[src/rtl/bk_adder_pkg.sv]
// Shared types and helpers for the round-robin approximate-adder arbiter.
package bk_adder_pkg;

  localparam int DEF_WIDTH    = 16;
  localparam int DEF_APPROX_K = 8;
  localparam int MAX_REQ      = 8;

  typedef enum logic [1:0] {
    IDLE = 2'd0,
    CALC = 2'd1,
    RESP = 2'd2
  } state_t;

  typedef struct packed {
    logic       found;
    logic [2:0] idx;
  } rr_pick_t;

  // First set bit of valid at or after ptr, wrapping modulo n.
  function automatic rr_pick_t rr_search(input logic [MAX_REQ-1:0] valid,
                                         input logic [2:0] ptr,
                                         input int n);
    rr_pick_t pick;
    int       cand;
    pick = '0;
    for (int off = 0; off < MAX_REQ; off++) begin
      cand = (int'(ptr) + off) % n;
      if (off < n && !pick.found && valid[3'(cand)]) begin
        pick.found = 1'b1;
        pick.idx   = 3'(cand);
      end
    end
    return pick;
  endfunction

endpackage

[src/rtl/bk_adder_arbiter_if.sv]
// Requester/response bus of the shared approximate adder.
// Optional error-monitor signals appear when BK_ERR_MON_EN is defined.
interface bk_adder_arbiter_if
  import bk_adder_pkg::*;
#(
  parameter int NUM_REQ = 4,
  parameter int WIDTH   = DEF_WIDTH
);
  localparam int IDW = (NUM_REQ > 1) ? $clog2(NUM_REQ) : 1;

  logic [NUM_REQ-1:0]       req_valid;
  logic [NUM_REQ-1:0]       req_ready;
  logic [NUM_REQ*WIDTH-1:0] req_a;
  logic [NUM_REQ*WIDTH-1:0] req_b;
  logic                     resp_valid;
  logic                     resp_ready;
  logic [IDW-1:0]           resp_id;
  logic [WIDTH-1:0]         resp_sum;
  logic                     resp_cout;
`ifdef BK_ERR_MON_EN
  logic                     err_flag;
  logic [31:0]              err_count;
  logic [WIDTH:0]           err_dist_max;

  modport master (
    output req_valid, req_a, req_b, resp_ready,
    input  req_ready, resp_valid, resp_id, resp_sum, resp_cout,
    input  err_flag, err_count, err_dist_max
  );
  modport slave (
    input  req_valid, req_a, req_b, resp_ready,
    output req_ready, resp_valid, resp_id, resp_sum, resp_cout,
    output err_flag, err_count, err_dist_max
  );
`else
  modport master (
    output req_valid, req_a, req_b, resp_ready,
    input  req_ready, resp_valid, resp_id, resp_sum, resp_cout
  );
  modport slave (
    input  req_valid, req_a, req_b, resp_ready,
    output req_ready, resp_valid, resp_id, resp_sum, resp_cout
  );
`endif
endinterface

[src/rtl/bk_approx_add_core.sv]
// Combinational approximate adder: low APPROX_K bits use a one-bit carry look-back,
// upper bits are an exact Brent-Kung prefix adder seeded by a[K-1]&b[K-1].
module bk_approx_add_core
  import bk_adder_pkg::*;
#(
  parameter int WIDTH    = DEF_WIDTH,
  parameter int APPROX_K = DEF_APPROX_K
) (
  input  logic [WIDTH-1:0] i_a,
  input  logic [WIDTH-1:0] i_b,
  output logic [WIDTH-1:0] o_sum,
  output logic             o_cout
);
  localparam int UW  = WIDTH - APPROX_K;
  localparam int LV  = (UW > 1) ? $clog2(UW) : 0;
  localparam int NST = (LV == 0) ? 0 : 2 * LV - 1;

  logic          w_cin;
  logic [UW-1:0] w_p0, w_g0, w_carry;
  logic          w_unused_p;

  assign w_cin = i_a[APPROX_K-1] & i_b[APPROX_K-1];

  genvar gi, gs;
  generate
    for (gi = 0; gi < APPROX_K; gi++) begin : g_lo
      if (gi == 0) begin : g_b0
        assign o_sum[gi] = i_a[gi] ^ i_b[gi];
      end else begin : g_bn
        assign o_sum[gi] = i_a[gi] ^ i_b[gi] ^ (i_a[gi-1] & i_b[gi-1]);
      end
    end

    // Carry-in is folded into bit 0 so every prefix generate is a carry-out.
    for (gi = 0; gi < UW; gi++) begin : g_pg
      assign w_p0[gi] = i_a[APPROX_K+gi] ^ i_b[APPROX_K+gi];
      if (gi == 0) begin : g_g0
        assign w_g0[gi] = (i_a[APPROX_K] & i_b[APPROX_K]) | (w_p0[gi] & w_cin);
      end else begin : g_gn
        assign w_g0[gi] = i_a[APPROX_K+gi] & i_b[APPROX_K+gi];
      end
    end

    // Stages 0..LV-1 are the up-sweep, the remaining ones the down-sweep.
    for (gs = 0; gs < NST; gs++) begin : g_stage
      localparam bit UP   = (gs < LV);
      localparam int LVL  = UP ? gs : (LV - 2 - (gs - LV));
      localparam int SPAN = 1 << LVL;
      logic [UW-1:0] g_in, p_in, g_out, p_out;
      if (gs == 0) begin : g_first
        assign g_in = w_g0;
        assign p_in = w_p0;
      end else begin : g_next
        assign g_in = g_stage[gs-1].g_out;
        assign p_in = g_stage[gs-1].p_out;
      end
      for (gi = 0; gi < UW; gi++) begin : g_node
        localparam bit COMB = UP ? (((gi + 1) % (2 * SPAN)) == 0)
                                 : ((((gi + 1) % (2 * SPAN)) == SPAN) && (gi >= 2 * SPAN));
        if (COMB) begin : g_dot
          assign g_out[gi] = g_in[gi] | (p_in[gi] & g_in[gi-SPAN]);
          assign p_out[gi] = p_in[gi] & p_in[gi-SPAN];
        end else begin : g_pass
          assign g_out[gi] = g_in[gi];
          assign p_out[gi] = p_in[gi];
        end
      end
    end

    if (NST == 0) begin : g_carry_direct
      assign w_carry    = w_g0;
      assign w_unused_p = 1'b0;
    end else begin : g_carry_tree
      assign w_carry    = g_stage[NST-1].g_out;
      assign w_unused_p = ^g_stage[NST-1].p_out;
    end

    for (gi = 0; gi < UW; gi++) begin : g_hi
      if (gi == 0) begin : g_s0
        assign o_sum[APPROX_K+gi] = w_p0[gi] ^ w_cin;
      end else begin : g_sn
        assign o_sum[APPROX_K+gi] = w_p0[gi] ^ w_carry[gi-1];
      end
    end
  endgenerate

  assign o_cout = w_carry[UW-1];

endmodule

[src/rtl/bk_adder_arbiter.sv]
// Round-robin arbiter sequencing one shared approximate adder (IDLE -> CALC -> RESP).
// Define BK_ERR_MON_EN to add the exact-sum error monitor outputs.
module bk_adder_arbiter
  import bk_adder_pkg::*;
#(
  parameter int NUM_REQ  = 4,
  parameter int WIDTH    = DEF_WIDTH,
  parameter int APPROX_K = DEF_APPROX_K
) (
  input logic               clk,
  input logic               rst,
  bk_adder_arbiter_if.slave bus
);
  localparam int IDW = (NUM_REQ > 1) ? $clog2(NUM_REQ) : 1;

  state_t             r_state, w_state_next;
  logic [IDW-1:0]     r_rr_ptr, r_op_id, r_resp_id, w_ptr_next;
  logic [WIDTH-1:0]   r_op_a, r_op_b, r_resp_sum;
  logic               r_resp_cout, r_resp_valid;
  rr_pick_t           w_pick;
  logic               w_accept;
  logic [NUM_REQ-1:0] w_grant;
  logic [WIDTH-1:0]   w_slot_a [NUM_REQ];
  logic [WIDTH-1:0]   w_slot_b [NUM_REQ];
  logic [WIDTH-1:0]   w_core_sum;
  logic               w_core_cout;
  logic               w_resp_hs;

  genvar gi;
  generate
    for (gi = 0; gi < NUM_REQ; gi++) begin : g_slot
      assign w_slot_a[gi] = bus.req_a[gi*WIDTH +: WIDTH];
      assign w_slot_b[gi] = bus.req_b[gi*WIDTH +: WIDTH];
    end
  endgenerate

  assign w_pick     = rr_search(MAX_REQ'(bus.req_valid), 3'(r_rr_ptr), NUM_REQ);
  assign w_ptr_next = (w_pick.idx == 3'(NUM_REQ - 1)) ? '0 : IDW'(w_pick.idx + 3'd1);
  assign w_resp_hs  = (r_state == RESP) && bus.resp_ready;

  always_ff @(posedge clk or posedge rst) begin
    if (rst) r_state <= IDLE;
    else     r_state <= w_state_next;
  end

  // Grant is held off while rst is high so nothing is accepted during reset.
  always_comb begin
    w_state_next = r_state;
    w_accept     = 1'b0;
    w_grant      = '0;
    case (r_state)
      IDLE: begin
        if (w_pick.found && !rst) begin
          w_accept                     = 1'b1;
          w_grant[w_pick.idx[IDW-1:0]] = 1'b1;
          w_state_next                 = CALC;
        end
      end
      CALC:    w_state_next = RESP;
      RESP:    if (bus.resp_ready) w_state_next = IDLE;
      default: w_state_next = IDLE;
    endcase
  end

  bk_approx_add_core #(
    .WIDTH    (WIDTH),
    .APPROX_K (APPROX_K)
  ) u_core (
    .i_a    (r_op_a),
    .i_b    (r_op_b),
    .o_sum  (w_core_sum),
    .o_cout (w_core_cout)
  );

  always_ff @(posedge clk or posedge rst) begin
    if (rst) begin
      r_rr_ptr     <= '0;
      r_op_id      <= '0;
      r_op_a       <= '0;
      r_op_b       <= '0;
      r_resp_id    <= '0;
      r_resp_sum   <= '0;
      r_resp_cout  <= 1'b0;
      r_resp_valid <= 1'b0;
    end else begin
      if (w_accept) begin
        r_op_a   <= w_slot_a[w_pick.idx[IDW-1:0]];
        r_op_b   <= w_slot_b[w_pick.idx[IDW-1:0]];
        r_op_id  <= w_pick.idx[IDW-1:0];
        r_rr_ptr <= w_ptr_next;
      end
      if (r_state == CALC) begin
        r_resp_sum   <= w_core_sum;
        r_resp_cout  <= w_core_cout;
        r_resp_id    <= r_op_id;
        r_resp_valid <= 1'b1;
      end
      if (w_resp_hs) r_resp_valid <= 1'b0;
    end
  end

  assign bus.req_ready  = w_grant;
  assign bus.resp_valid = r_resp_valid;
  assign bus.resp_id    = r_resp_id;
  assign bus.resp_sum   = r_resp_sum;
  assign bus.resp_cout  = r_resp_cout;

`ifdef BK_ERR_MON_EN
  logic [WIDTH:0] w_exact, w_approx, w_dist;
  logic           r_err_flag;
  logic [31:0]    r_err_count;
  logic [WIDTH:0] r_err_dist_max;

  assign w_exact  = {1'b0, r_op_a} + {1'b0, r_op_b};
  assign w_approx = {w_core_cout, w_core_sum};
  assign w_dist   = (w_exact >= w_approx) ? (w_exact - w_approx) : (w_approx - w_exact);

  always_ff @(posedge clk or posedge rst) begin
    if (rst) begin
      r_err_flag     <= 1'b0;
      r_err_count    <= '0;
      r_err_dist_max <= '0;
    end else begin
      if (r_state == CALC) begin
        r_err_flag <= (w_exact != w_approx);
        if (w_dist > r_err_dist_max) r_err_dist_max <= w_dist;
      end
      if (w_resp_hs && r_err_flag && (r_err_count != '1)) r_err_count <= r_err_count + 32'd1;
    end
  end

  assign bus.err_flag     = r_err_flag;
  assign bus.err_count    = r_err_count;
  assign bus.err_dist_max = r_err_dist_max;
`endif

endmodule

[src/flat_wrapper.sv]
// flat-port wrapper written by rule: the top's interface ports become plain ports
module bk_adder_arbiter_flat import bk_adder_pkg::*;
#(
  parameter int NUM_REQ  = 4,
  parameter int WIDTH    = DEF_WIDTH,
  parameter int APPROX_K = DEF_APPROX_K
)
  (clk, rst, bus_req_valid, bus_req_a, bus_req_b, bus_resp_ready, bus_req_ready, bus_resp_valid, bus_resp_id, bus_resp_sum, bus_resp_cout);
  bk_adder_arbiter_if #(.NUM_REQ(NUM_REQ), .WIDTH(WIDTH)) bus_i ();
  input logic clk;
  input logic rst;
  input wire logic [$bits(bus_i.req_valid)-1:0] bus_req_valid;
  input wire logic [$bits(bus_i.req_a)-1:0] bus_req_a;
  input wire logic [$bits(bus_i.req_b)-1:0] bus_req_b;
  input wire logic [$bits(bus_i.resp_ready)-1:0] bus_resp_ready;
  output wire logic [$bits(bus_i.req_ready)-1:0] bus_req_ready;
  output wire logic [$bits(bus_i.resp_valid)-1:0] bus_resp_valid;
  output wire logic [$bits(bus_i.resp_id)-1:0] bus_resp_id;
  output wire logic [$bits(bus_i.resp_sum)-1:0] bus_resp_sum;
  output wire logic [$bits(bus_i.resp_cout)-1:0] bus_resp_cout;
  assign bus_i.req_valid = bus_req_valid;
  assign bus_i.req_a = bus_req_a;
  assign bus_i.req_b = bus_req_b;
  assign bus_i.resp_ready = bus_resp_ready;
  assign bus_req_ready = bus_i.req_ready;
  assign bus_resp_valid = bus_i.resp_valid;
  assign bus_resp_id = bus_i.resp_id;
  assign bus_resp_sum = bus_i.resp_sum;
  assign bus_resp_cout = bus_i.resp_cout;
  bk_adder_arbiter #(.NUM_REQ(NUM_REQ), .WIDTH(WIDTH), .APPROX_K(APPROX_K)) u_core (.clk(clk), .rst(rst), .bus(bus_i));
endmodule
[config.mk]
export PLATFORM = asap7
export DESIGN_NAME = bk_adder_arbiter_flat
export DESIGN_NICKNAME = d
export VERILOG_FILES = /design/src/rtl/bk_adder_pkg.sv /design/src/rtl/bk_adder_arbiter_if.sv /design/src/rtl/bk_approx_add_core.sv /design/src/rtl/bk_adder_arbiter.sv /design/src/flat_wrapper.sv
export SDC_FILE = /design/constraint.sdc
export NUM_CORES = 1
export LEC_CHECK = 0
export ABC_AREA = 1
export BUFFER_PORTS_ARGS = -buffer_cell BUFx4_ASAP7_75t_R
export CAP_MARGIN = 20
export CORE_MARGIN = 0.75
export CORE_UTILIZATION = 59
export CORNER = WC
export DETAILED_ROUTE_END_ITERATION = 8
export GPL_TIMING_DRIVEN = 0
export HOLD_SLACK_MARGIN = 10.0
export PLACE_DENSITY = 0.95
export REMOVE_ABC_BUFFERS = 1
export SLEW_MARGIN = 10
export SYNTH_ARGS = -nofsm -noshare
export SYNTH_HDL_FRONTEND = slang
export SYNTH_HIERARCHICAL = 1
export SYNTH_MINIMUM_KEEP_SIZE = 0
export SYNTH_SLANG_ARGS = --single-unit
[constraint.sdc]
# times in ps, capacitances in fF
create_clock -name clk -period 1270 [get_ports clk]
set_input_delay 63.5 -clock clk [delete_from_list [all_inputs] [get_ports clk]]
set_output_delay 63.5 -clock clk [all_outputs]
set_load 1 [all_outputs]
* Word-level counts from Yosys, hierarchy flattened
Cells that the tools add are included.
** Cells by class
- Equality and inequality tests :: 5
- Add/sub/neg operators :: 4
- Reduce and logical (&&, ||, !) cells :: 16
- Bitwise logic cells :: 79
- Magnitude comparators :: 7
- Multiplexer cells :: 33
** Operators by type and width (count)
- $bmux 16 s2 :: 2
- $mux 16 :: 4
- $and 1x1->1 :: 32
- $xor 1x1->1 :: 31
- $mux 4 :: 6
- $lt 3x5->1 const B :: 3
- $mux 1 :: 12
- $or 1x1->1 :: 12
- $bmux 1 s3 :: 3
- $logic_and 1x1->1 :: 6
- $mux 2 :: 3
- $pmux 2 s3 :: 1
- $reduce_or 2->1 :: 3
- $add 2x1->2 const B :: 2
- $add 2x2->2 const B :: 2
- $logic_not 1->1 :: 4
- $lt 2x4->1 const B :: 1
- $ne 2x2->1 const B :: 2
- $and 1x1->1 const A :: 3
- $eq 3x2->1 const B :: 1
- $ge 3x3->1 const B :: 1
- $lt 2x3->1 const B :: 1
- $not 2->3 :: 1
- $bmux 1 s2 :: 1
- other kinds (7) :: 7
** Word-level totals
- Bits in registers :: 58
- Word-level logic and storage cells :: 153
- Input bits :: 135
- Output and inout port bits :: 24

* Logic depth before layout (Yosys ltp)
Gate-level depths: netlist (run 1).
- Word-level depth :: 20
- Gate-level depth with buffers :: 14
- Gate-level depth less buffers :: 12

* Modules after synthesis
The synthesis (run 1) kept the hierarchy.
** By module, submodules not included
- bk_adder_arbiter :: cells each 568, area each 69.095 um^2, instances 1, sequential area each 21.987 um^2
- bk_approx_add_core :: cells each 65, area each 7.450 um^2, instances 1, sequential area each 0.000 um^2

* Worst setup path after synthesis (run 1)
No wires, ideal clock.
- Path kind :: input -> output
- Start point :: input port rst
- End point :: output port bus_req_ready[0]
- Stages on the path :: 7
- Setup slack :: 563.1 ps
- Data required time :: 1206.5 ps
- Arrival time :: 643.4 ps
- Cells stage by stage :: INVx1 AND3x1 AND2x2 INVx1 NOR2x2 BUFx3 AND2x2
** Between the ends
- Longest elaborated chain between the ends :: 4
** Ends and longest elaborated chain
- start: declaration :: RTL line flat_wrapper.sv:11 : input logic rst;
- $logic_not 1->1 (no source line)
- $logic_and 1x1->1 :: RTL line bk_adder_arbiter.sv:53 : if (w_pick.found && !rst) begin
- $mux 4 :: RTL line bk_adder_arbiter.sv:53
- $mux 4 :: RTL line bk_adder_arbiter.sv:51 : case (r_state)
- end: declaration :: RTL line flat_wrapper.sv:16 : output wire logic [$bits(bus_i.req_ready)-1:0] bus_req_ready;
Every way passes these cells.

* Worst setup path in the final report (run 1)
- Start point :: register u_core.r_rr_ptr[0]
- End point :: output port bus_req_ready[2]
** Between the ends
- Longest elaborated chain between the ends :: 20
- Elaborated cells between the ends (all ways) :: 38
** Ends and longest elaborated chain
- start: declaration :: RTL line bk_adder_arbiter.sv:17 : logic [IDW-1:0] r_rr_ptr, r_op_id, r_resp_id, w_ptr_next;
- start signal: assignment :: RTL line bk_adder_arbiter.sv:90 : r_rr_ptr <= w_ptr_next;
- $add 2x1->2 :: RTL line bk_adder_pkg.sv:27 : cand = (int'(ptr) + off) % n;
- $reduce_or 2->1 (no source line)
- $and 1x1->1 (no source line)
- $bmux 1 s3 :: RTL line bk_adder_pkg.sv:28 : if (off < n && !pick.found && valid[3'(cand)]) begin
- $mux 1 (implied by the code) (2 in a row) :: RTL line bk_adder_pkg.sv:28
- $logic_and 1x1->1 :: RTL line bk_adder_pkg.sv:28
- $mux 4 :: RTL line bk_adder_pkg.sv:28
- $logic_not 1->1 :: RTL line bk_adder_pkg.sv:28
- [3 not listed]
- $logic_and 1x1->1 :: RTL line bk_adder_pkg.sv:28
- $mux 4 * :: RTL line bk_adder_pkg.sv:28
- $lt 2x3->1 (implied by the code) or $ge 2x1->1 (tied branches) :: RTL line bk_adder_arbiter.sv:55 : w_grant[w_pick.idx[IDW-1:0]] = 1'b1;
- $logic_and 1x1->1 (implied by the code) :: RTL line bk_adder_arbiter.sv:55
- $mux 1 (implied by the code) :: RTL line bk_adder_arbiter.sv:55
- $demux 1 s2 :: RTL line bk_adder_arbiter.sv:55
- $mux 4 * :: RTL line bk_adder_arbiter.sv:53
- $mux 4 * :: RTL line bk_adder_arbiter.sv:51
Mark *: on every way between the ends. The rest lies on a longest branch, timed or not. The select of a mux whose other input is x is not followed.

==> metrics.yaml, run 1 <==
cp-end-kind: "primary output"
synth_area_leaders: "DFFASRHQNx1 (29%), AOI21x1 (14%), NOR2x1 (14%), NAND2x1 (7.9%), OAI21x1 (4.9%)"
max_stage_delay_ps: 193
dieArea_um2: 166.2
hold_violations: 0
yosys.area.top_type: "DFFASRHQNx1"
drcViolationCount: 0
postCtsSetupBuffers: 0
grt_use_total_pct: 12.10
first_pass_iters: 2
worst_pin_slew_ps: 270.6
die_x_um: 12.89
drv_cap: 0
cp.depth: 13
clk_latency_ps: 87
crit_slowest_cell: "DFFASRHQNx1"
syn_avg_cell_area_um2: 0.1209
ys.warnings.count: 34
path_clk_slew_ps: 30
critPathTopFamily: "buffers and inverters"
ys_seq_elements: 58
wl_m3_um: 838
fin_crit_sh_pct: 73.54
crit_required_ps: 1207
rsz0062_at_grt: "no"
finClkSkew_ps: 6.232
port_buffers: 158
rows: 41
wire_per_inst_um: 1.682
critPathMaxFanout: 16
root_buffer: "BUFx4"
ys_seq_area_share_pct: 28.72
synth_cells: 633
setup_viol: 0
arrival_ps: 870
hold_buffers: 1
vias: 5894
cts_tree: "done"
reg2reg_depth: 12
cts_max_level: 3
fin_util_pct: 80.30
grt_pass1_vias: 6002
drive_gt1_share_pct: 33.61
clockBufferDepth: 2
area_growth_pct: 31.70
die_h_um: 12.89
slew-limit-headroom_pct: 15.44
critPathLaunchType: "flip-flop"
drt_iter0_markers: 44
period_minus_slack_ps: 934.0
report.final.slew_viol_count: 0
layout.nets: 990
drt-m2-wl_um: 498
layout_commonest_cell: "BUFx4"
path_buf_inv: 7
gp_congestion: 0.5356
viasPerCell: 6.297
antennaDiodeCount: 0
dr_wl_m4_um: 148
wirelength_mm: 1.574
fmax_ghz: 1.071
cts_sinks: 58
path_cells: "NAND2x1, INVx1, OAI21x1, NAND2x2, OAI21x1, BUFx6f, OAI21x1, BUFx6f, BUFx4f, BUFx4f, BUFx4f, AND3x1, BUFx4"
path_class: "flip-flop to primary output"
grt_pass1_wl_mm: 2.622
yosysUniqueCellTypes: 29
most-common-layout-cells: "BUFx4 (167), NOR2x1 (120), AOI21x1 (90), INVx1 (76), NAND2x1 (69)"
top_level_ports: 159
core_um2: 125.5
status: "complete, no violations"
fillers: 616
cts_buffers: 9
dp_hpwl_mm: 1.341
hold_path.class: "primary input to asynchronous set/reset pin"
ant_nets: 0
grt_max_degree: 41
syn_area_um2: 76.55
gr-total-overflow: 0
cts_resized: 0
synth_top_area_share_pct: 28.72
start_util_pct: 60.98
==> worst reg2reg max path, stage delays in order (launching register included) <==
cell and delay, ps:
DFFASRHQNx1 203, INVx3 51, NAND2x1 44, NAND2x1 21, NOR2x1 40, NAND2x1 24
NOR2x1 28, AOI21x1 25, NAND2x2 58, BUFx12 67, AND2x2 131, OAI21x1 65
NAND2x1 31
==> cells in the mapped netlist <==
master       number
NOR2x1          120
AOI21x1          90
INVx1            78
NAND2x1          69
DFFASRHQNx1      58
AND2x2           37
OAI21x1          32
AND3x1           24
AO21x1           22
BUFx2            21
XOR2x2           18
NAND3x1          11
BUFx3            10
OR2x2            10
FAx1              5
XNOR2x2           5
BUFx6f            4
NAND2x2           4
BUFx12f           3
MAJx2             2
OA21x2            2
AND2x4            1
AOI211x1          1
BUFx4f            1
INVx3             1
INVx4             1
NOR2x2            1
NOR3x1            1
TIEHIx1           1
==> final cells by class <==
class / count / area [µm²] / area share [%]
Tap cell: 82 / 2.391 / 2.372
Timing Repair Buffer: 188 / 21.27 / 21.10
Tie cell: 58 / 2.537 / 2.517
Clock buffer: 15 / 1.954 / 1.938
Inverter: 80 / 3.616 / 3.587
Sequential cell: 58 / 21.99 / 21.81
Multi-Input combinational cell: 455 / 47.05 / 46.67
==> per-stage QoR <==
stage	hold WS (ps)	instances	instance area, µm²	TNS [ps]	worst slack (ps)
2_1_floorplan	78.90	651	75.15	-4748	-137.6
3_3_place_gp	86.45	891	93.66	-12942	-385.6
3_5_place_dp	86.23	920	98.78	0	440.4
4_1_cts	18.82	936	100.8	0	341.0
5_1_grt	15.19	936	100.8	0	309.0
6_report	20.09	936	100.8	0	336.0
==> per-layer routing <==
metal  vias to the layer above  part of all wire [%]  GRT usage, %
M1                        2333                     -             -
M2                        3059                    32         24.49
M3                         389                    53         26.83
M4                         109                   9.4         3.191
M5                           2                   5.3         4.106
M6                           2                     0       0.03852
M7                           -                  0.32        0.3151
==> worst paths after layout <==
path	slack [ps]	start	endpoint
max	336	u_core/r_rr_ptr[0]	bus_req_ready[2]
min	20	rst	u_core/bus.resp_sum[5]
max reg2reg	452	u_core/r_rr_ptr[0]	u_core/r_op_a[6]
min reg2reg	86	u_core/r_op_id[0]	u_core/r_op_id[0]
max in group asynchronous	1174	rst	u_core/r_op_a[9]
min in group clk	22	bus_resp_ready	u_core/r_state[1]
==> registers in the layout (all words and copies together) (netlist names) <==
name	flops
u_core/r_op_b	16
u_core/bus.resp_id	2
u_core/r_state	2
u_core/bus.resp_cout	1
u_core/r_rr_ptr	2
u_core/bus.resp_valid	1
u_core/r_op_id	2
u_core/bus.resp_sum	16
u_core/r_op_a	16
==> logic make-up (layout without fill, tap and decap cells) <==
family | Yosys count | count (layout) | share of synthesized area (%)
AOI/OAI and AO/OA | 147 | 147 | 21.60
other | 1 | 58 | 0.05714
and+or+nand+nor | 278 | 278 | 33.37
adders and majority gates | 7 | 7 | 1.676
buffers and inverters | 119 | 283 | 9.752
xor gates and xnor gates | 23 | 23 | 4.819
DFF | 58 | 58 | 28.72
Power of run 1 is not shown: default switching activity piles up to over one toggle a cycle in this logic, so the estimate is an artifact.
==> run 2, diff against run 1 <==
--- a/config.mk
+++ b/config.mk
@@ -5,16 +5,16 @@
 export SDC_FILE = /design/constraint.sdc
 export NUM_CORES = 1
 export LEC_CHECK = 0
-export ABC_AREA = 1
+export ABC_AREA = 0
 export BUFFER_PORTS_ARGS = -buffer_cell BUFx4_ASAP7_75t_R
 export CAP_MARGIN = 20
 export CORE_MARGIN = 0.75
-export CORE_UTILIZATION = 59
+export CORE_UTILIZATION = 48
 export CORNER = WC
 export DETAILED_ROUTE_END_ITERATION = 8
 export GPL_TIMING_DRIVEN = 0
 export HOLD_SLACK_MARGIN = 10.0
-export PLACE_DENSITY = 0.95
+export PLACE_DENSITY = 0.9
 export REMOVE_ABC_BUFFERS = 1
 export SLEW_MARGIN = 10
 export SYNTH_ARGS = -nofsm -noshare
==> constraint.sdc (replaced) <==
# times in ps, capacitances in fF
create_clock -name clk -period 765 [get_ports clk]
set_input_delay 38.25 -clock clk [delete_from_list [all_inputs] [get_ports clk]]
set_output_delay 38.25 -clock clk [all_outputs]
set_load 1 [all_outputs]
==> run 2 against run 1 <==
Flip-flop and latch count stayed put. Sequential share of layout area is 3.7 points higher. Setup slack worse by 310 ps. Utilization is 14 points lower. Clock-buffer cell count is 1 higher. Area after synthesis is 17% lower. Wire length is 2.2% lower. Die area is 1.5% higher. Largest cell class unchanged.
==> metrics.yaml, run 2 <==
status: "complete, no violations"  # unchanged
die_h_um: 12.98  # was 12.89 µm
first_pass_iters: 6  # was 2
synth-simple-area-share_pct: 11.26  # was 33.37%
reg2reg_depth: 6  # was 12
fillers: 658  # was 616
vias: 5554  # was 5894
syn_area_um2: 63.31  # was 76.55 µm²
synth_most_common_cell: "INVx1"  # was NOR2x1
port_buffers: 158  # unchanged
hold_violations: 0  # unchanged
path_buf_inv: 2  # was 7
critPathTopFamily: "simple AND/OR/NAND/NOR gates"  # was buffers and inverters
finClkSkew_ps: 5.558  # was 6.232 ps
ys.warnings.count: 34  # unchanged
grt_max_degree: 57  # was 41
clk_latency_ps: 88  # was 87 ps
holdWs_ps: 22.77  # was 20.09 ps
cts_buffers: 9  # unchanged
synth_cells: 481  # was 633
synth_comb_area_leader: "compound AO/OA/AOI/OAI gates"  # was simple AND/OR/NAND/NOR gates
grt_pass1_vias: 5274  # was 6002
antennaDiodeCount: 0  # unchanged
power.density_nw_per_um2: 6704
design_area_um2: 86.05  # was 100.8 µm²
cp-end-kind: "primary output"  # unchanged
max_stage_delay_ps: 165  # was 193 ps
p_total_mw: 0.5769
cts_tree: "done"  # unchanged
worst_pin_slew_ps: 242.2  # was 270.6 ps
yosysUniqueCellTypes: 31  # was 29
async_flop_share_pct: 100.0  # unchanged
syn_avg_cell_area_um2: 0.1316  # was 0.1209 µm²
gr-total-overflow: 0  # unchanged
root_buffer: "BUFx4"  # unchanged
wirelength_mm: 1.540  # was 1.574 mm
dieArea_um2: 168.6  # was 166.2 µm²
rows: 42  # was 41
ys_seq_area_share_pct: 34.73  # was 28.72%
synthAdderAreaFrac_pct: 2.441  # was 1.676%
path_cells: "AND2x2, NAND3x2, INVx3, OA211x2, AND2x2, BUFx4"  # was NAND2x1, INVx1, OAI21x1, NAND2x2, OAI21x1, BUFx6f, OAI21x1, BUFx6f, BUFx4f, BUFx4f, BUFx4f, AND3x1, BUFx4
ys_top_cells_by_count: "INVx1 (70), OA211x2 (67), AO21x1 (64)"  # was NOR2x1 (120), AOI21x1 (90), INVx1 (78)
setup_viol: 0  # unchanged
fin_crit_sh_pct: 96.78
r2r_end: "u_core/r_op_a[2]"  # was u_core/r_op_a[6]
gp_congestion: 0.5660  # was 0.5356
drv_cap: 0  # unchanged
dr_wl_m4_um: 208  # was 148 µm
critPathLaunchType: "flip-flop"  # unchanged
p_leak_nw: 939.8
hold_path.class: "primary input to asynchronous set/reset pin"  # unchanged
place_ws_ps: -8.897  # was 440.4 ps
layout.nets: 826  # was 990
layout_commonest_cell: "BUFx4"  # unchanged
drcViolationCount: 0  # unchanged
most-common-layout-cells: "BUFx4 (167), INVx1 (69), OA211x2 (67), AO21x1 (64)"  # was BUFx4 (167), NOR2x1 (120), AOI21x1 (90), INVx1 (76), NAND2x1 (69)
path_clk_slew_ps: 31  # was 30 ps
grt_use_total_pct: 11.17  # was 12.10%
r2r-start: "u_core/r_state[1]"  # was u_core/r_rr_ptr[0]
die_x_um: 12.98  # was 12.89 µm
period_minus_slack_ps: 740.3
arrival_ps: 702  # was 870 ps
ant_nets: 0  # unchanged
start_util_pct: 48.76  # was 60.98%
fmax_ghz: 1.351
crit_slowest_cell: "DFFASRHQNx1"  # unchanged
cpMostUsedCell: "AND2x2"
clockBufferDepth: 2  # unchanged
yosys.area.top_type: "DFFASRHQNx1"  # unchanged
synth_top_area_share_pct: 34.73  # was 28.72%
critPathMaxFanout: 49  # was 16
top_level_ports: 159  # unchanged
path_class: "flip-flop to primary output"  # unchanged
grt_pass1_wl_mm: 2.413  # was 2.622 mm
core_um2: 129.8  # was 125.5 µm²
ys_seq_elements: 58  # unchanged
dp_hpwl_mm: 1.157  # was 1.341 mm
viasPerCell: 7.166  # was 6.297
reg2reg_slack_ps: 129  # was 452 ps
area_growth_pct: 35.93  # was 31.70%
synth_area_leaders: "DFFASRHQNx1 (35%), OA211x2 (12%), AO21x1 (8.8%), OA222x2 (5.5%), OA21x2 (5.2%)"  # was DFFASRHQNx1 (29%), AOI21x1 (14%), NOR2x1 (14%), NAND2x1 (7.9%), OAI21x1 (4.9%)
fin_setup_tns_ps: 0  # unchanged
drive_gt1_share_pct: 55.14  # was 33.61%
crit_required_ps: 727  # was 1207 ps
peakVddDrop_mv: 2.561
drt-m2-wl_um: 527  # was 498 µm
placed_area_um2: 82.65  # was 98.78 µm²
report.final.slew_viol_count: 0  # unchanged
synth_compound_area_share_pct: 34.96  # was 21.60%
wire_per_inst_um: 1.987  # was 1.682 µm
synth_xor_area_share_pct: 6.080  # was 4.819%
yosys_most_used_dff: "DFFASRHQNx1"  # unchanged
rsz0062_at_grt: "no"  # unchanged
cts_max_level: 3  # unchanged
wl_m3_um: 743  # was 838 µm
slew-limit-headroom_pct: 24.31  # was 15.44%
drt_iter0_markers: 106  # was 44
setup_slack_ps: 24.66  # was 336.0 ps
cts_sinks: 58  # unchanged
run 2: worst register-to-register path, delay by kind of cell (launching register included):
family          cells  stage delay, ps
flops               1             165
buf+inv             1              99
simple gates        3             193
compound gates      2             169
run 2: metal layers:
layer	part of all wire, %	vias up	GRT usage, %
M1	-	2077	-
M2	34	2960	24.76
M3	48	439	22.60
M4	14	78	3.632
M5	4.0	0	3.754
M6	0	0	0
M7	0	-	0
run 2: repair_timing:
| item | in CTS | in global routing |
|---|---|---|
| hold buffers | 4 | 0 |
| setup endpoints to repair | 22 | 0 |
| resized for setup | 2 | 0 |
| endpoints found under the hold margin | 10 | 0 |
| setup buffers | 1 | 0 |
run 2: final cells by class:
| class | instances | area [µm²] | share of cell area (%) |
|---|---|---|---|
| clock buffers | 16 | 1.925 | 2.237 |
| inverters | 72 | 3.222 | 3.744 |
| multi-input cells | 304 | 34.72 | 40.34 |
| flip-flops and latches | 58 | 21.99 | 25.55 |
| well taps | 84 | 2.449 | 2.846 |
| tie cells | 58 | 2.537 | 2.948 |
| repair buffers | 183 | 19.22 | 22.33 |
run 2: cells by family (layout without fill, tap and decap cells):
family	after synthesis	after routing
AO/OA/AOI/OAI	197	197
AND/OR/NAND/NOR	74	74
flip-flops	58	58
other	1	58
buffers and inverters	118	271
XOR/XNOR	24	24
adder cells (fa/ha/maj)	9	9
run 2: how the worst max path moves through the flow:
stage	from	end	slack [ps]	depth (start not counted)
after floorplan	rst	u_core/r_op_a[0]	-16	5
after global placement	rst	bus_req_ready[0]	-270	7
after detailed placement	u_core/r_state[1]	bus_req_ready[0]	-9	6
after CTS	u_core/r_state[1]	bus_req_ready[2]	27	6
after global routing	u_core/r_state[1]	bus_req_ready[0]	0.4	6
final	u_core/r_state[1]	bus_req_ready[2]	25	6
run 2: power breakdown:
group	total (mW)	switching (mW)	internal (mW)	leakage, nW
sequential	0.141	0.0161	0.125	147
combinational	0.375	0.158	0.217	759
clock	0.0606	0.0250	0.0356	33.7
total	0.577	0.199	0.377	940
run 2: through the flow:
stage                     utilization [%]  cells
after floorplan                         -    492
after global placement              62.34    734
after detailed placement            63.67    748
after CTS                           65.54    769
after global routing                66.28    775
final                               66.28    775
No activity file was read; power rests on OpenSTA's default activity.
==> run 3, diff against run 2 <==
--- a/config.mk
+++ b/config.mk
@@ -6,7 +6,7 @@
 export NUM_CORES = 1
 export LEC_CHECK = 0
 export ABC_AREA = 0
-export BUFFER_PORTS_ARGS = -buffer_cell BUFx4_ASAP7_75t_R
+export BUFFER_PORTS_ARGS = -buffer_cell BUFx2_ASAP7_75t_R
 export CAP_MARGIN = 20
 export CORE_MARGIN = 0.75
 export CORE_UTILIZATION = 48
@@ -14,7 +14,7 @@
 export DETAILED_ROUTE_END_ITERATION = 8
 export GPL_TIMING_DRIVEN = 0
 export HOLD_SLACK_MARGIN = 10.0
-export PLACE_DENSITY = 0.9
+export PLACE_DENSITY = 0.79
 export REMOVE_ABC_BUFFERS = 1
 export SLEW_MARGIN = 10
 export SYNTH_ARGS = -nofsm -noshare
==> run 3 against run 2 <==
Total power shrank 2.4%. Critical endpoint unchanged. Final area shrank 5.4%. Fmax grew 1.1%. Clock-buffer cell count is the same. Highest routed layer unchanged. Combinational power shrank 3%. Critical path type unchanged. First-iteration DRC count grew 42%. Die area is the same. Sequential power is essentially flat.
==> metrics.yaml, run 3 (synthesis gave the netlist of run 2 again) <==
setup_viol: 0  # unchanged
dr_wl_m4_um: 198  # was 208 µm
p_leak_nw: 825.2  # was 939.8 nW
period_minus_slack_ps: 732.5  # was 740.3 ps
clockBufferDepth: 2  # unchanged
drcViolationCount: 0  # unchanged
antennaDiodeCount: 0  # unchanged
cts_buffers: 9  # unchanged
path_clk_slew_ps: 29  # was 31 ps
grt_pass1_vias: 5220  # was 5274
start_util_pct: 48.76  # unchanged
rsz0062_at_grt: "no"  # unchanged
die_x_um: 12.98  # unchanged
dp_hpwl_mm: 1.122  # was 1.157 mm
path_class: "flip-flop to primary output"  # unchanged
cts_sinks: 58  # unchanged
layout_commonest_cell: "BUFx2"  # was BUFx4
holdWs_ps: 18.30  # was 22.77 ps
wirelength_mm: 1.500  # was 1.540 mm
worst_pin_slew_ps: 241.6  # was 242.2 ps
wl_m3_um: 736  # was 743 µm
wire_per_inst_um: 1.935  # was 1.987 µm
first_pass_iters: 4  # was 6
drive_gt1_share_pct: 55.14  # unchanged
critPathLaunchType: "flip-flop"  # unchanged
slew-limit-headroom_pct: 24.49  # was 24.31%
drt-m2-wl_um: 513  # was 527 µm
dieArea_um2: 168.6  # unchanged
hold_path.class: "primary input to flip-flop"  # was primary input to asynchronous set/reset pin
most-common-layout-cells: "BUFx2 (165), INVx1 (69), OA211x2 (67), AO21x1 (64)"  # was BUFx4 (167), INVx1 (69), OA211x2 (67), AO21x1 (64)
crit_required_ps: 727  # about the same
ant_nets: 0  # unchanged
p_total_mw: 0.5627  # was 0.5769 mW
arrival_ps: 694  # was 702 ps
fin_crit_sh_pct: 95.75  # was 96.78%
area_growth_pct: 28.61  # was 35.93%
port_buffers: 158  # unchanged
drt_iter0_markers: 150  # was 106
top_level_ports: 159  # unchanged
hold_violations: 0  # unchanged
grt_max_degree: 57  # unchanged
fillers: 682  # was 658
gr-total-overflow: 0  # unchanged
grt_pass1_wl_mm: 2.376  # was 2.413 mm
gp_congestion: 0.5550  # was 0.5660
grt_use_total_pct: 11.02  # was 11.17%
core_um2: 129.8  # unchanged
place_ws_ps: -3.860  # was -8.897 ps
status: "complete, no violations"  # unchanged
cts_max_level: 3  # unchanged
fin_cells: 775  # unchanged
rows: 42  # unchanged
critPathMaxFanout: 49  # unchanged
drv_cap: 0  # unchanged
finClkSkew_ps: 5.645  # was 5.558 ps
cts_tree: "done"  # unchanged
fmax_ghz: 1.365  # was 1.351 GHz
root_buffer: "BUFx4"  # unchanged
cp-end-kind: "primary output"  # unchanged
report.final.slew_viol_count: 0  # unchanged
peakVddDrop_mv: 2.606  # was 2.561 mV
die_h_um: 12.98  # unchanged
vias: 5567  # was 5554
power.density_nw_per_um2: 6912  # was 6704 nW/µm²
layout.nets: 826  # unchanged
setup_slack_ps: 32.52  # was 24.66 ps
dp_cells: 748  # unchanged
fin_util_pct: 62.71  # was 66.28%
viasPerCell: 7.183  # was 7.166
clk_latency_ps: 88  # about the same
-- run 3: cell count changes in the layout (fill, tap and decap cells not counted) --
cell     before  now
BUFx6f        2    3
BUFx16f       2    1
BUFx2         7  165
BUFx4f        3    2
BUFx12f       0    1
BUFx4       167    9
-- run 3: layout make-up --
type	instances	area, µm²	share of cell area (%)
tie	58	2.537	3.116
multi-input combinational	304	34.72	42.64
inverter	72	3.222	3.958
timing repair buffer	183	14.58	17.91
sequential	58	21.99	27.01
clock buffer	16	1.925	2.364
tap	84	2.449	3.009
-- run 3: final timing paths --
check	cells after the start	slack [ps]	startpoint	end
worst max-delay path	6	33	u_core/r_state[1]	bus_req_ready[2]
worst min-delay path	3	18	bus_req_a[47]	u_core/r_op_a[15]
worst max register to register	6	126	u_core/r_state[1]	u_core/r_op_b[6]
worst min register to register	1	82	u_core/r_op_id[1]	u_core/r_op_id[1]
max in group asynchronous	5	652	rst	u_core/r_op_b[8]
min in group asynchronous	4	18	rst	u_core/bus.resp_sum[6]
-- run 3: routing by layer --
metal / GRT usage [%] / part of all wire (%)
M7: 0 / 0
M6: 0 / 0
M5: 3.171 / 3.4
M4: 3.199 / 13
M3: 22.90 / 49
M2: 24.54 / 34
-- run 3: critical path, cell delays in order, from the launching register on --
cell and delay [ps]:
DFFASRHQNx1 162, AND2x2 70, NAND3x2 62, INVx3 100
OA211x2 128, AND2x2 45, BUFx2 30
-- run 3: repair_timing --
item | in CTS | in global routing
resized for setup | 2 | 0
setup buffers | 1 | 0
hold buffers | 4 | 0
hold endpoints to repair | 15 | 0
setup endpoints to repair | 22 | 0
-- run 3: report_power, final --
group / total [mW] / switching, mW / internal (mW)
registers: 0.141 / 0.0158 / 0.125
clock network: 0.0601 / 0.0244 / 0.0356
logic: 0.362 / 0.158 / 0.203
-- run 3: per-stage QoR --
stage | setup TNS [ps] | instance area (µm²)
2_1_floorplan | -367.6 | 62.36
3_3_place_gp | -8783 | 76.33
3_5_place_dp | -48.52 | 77.99
4_1_cts | 0 | 80.39
5_1_grt | 0 | 81.41
6_report | 0 | 81.41
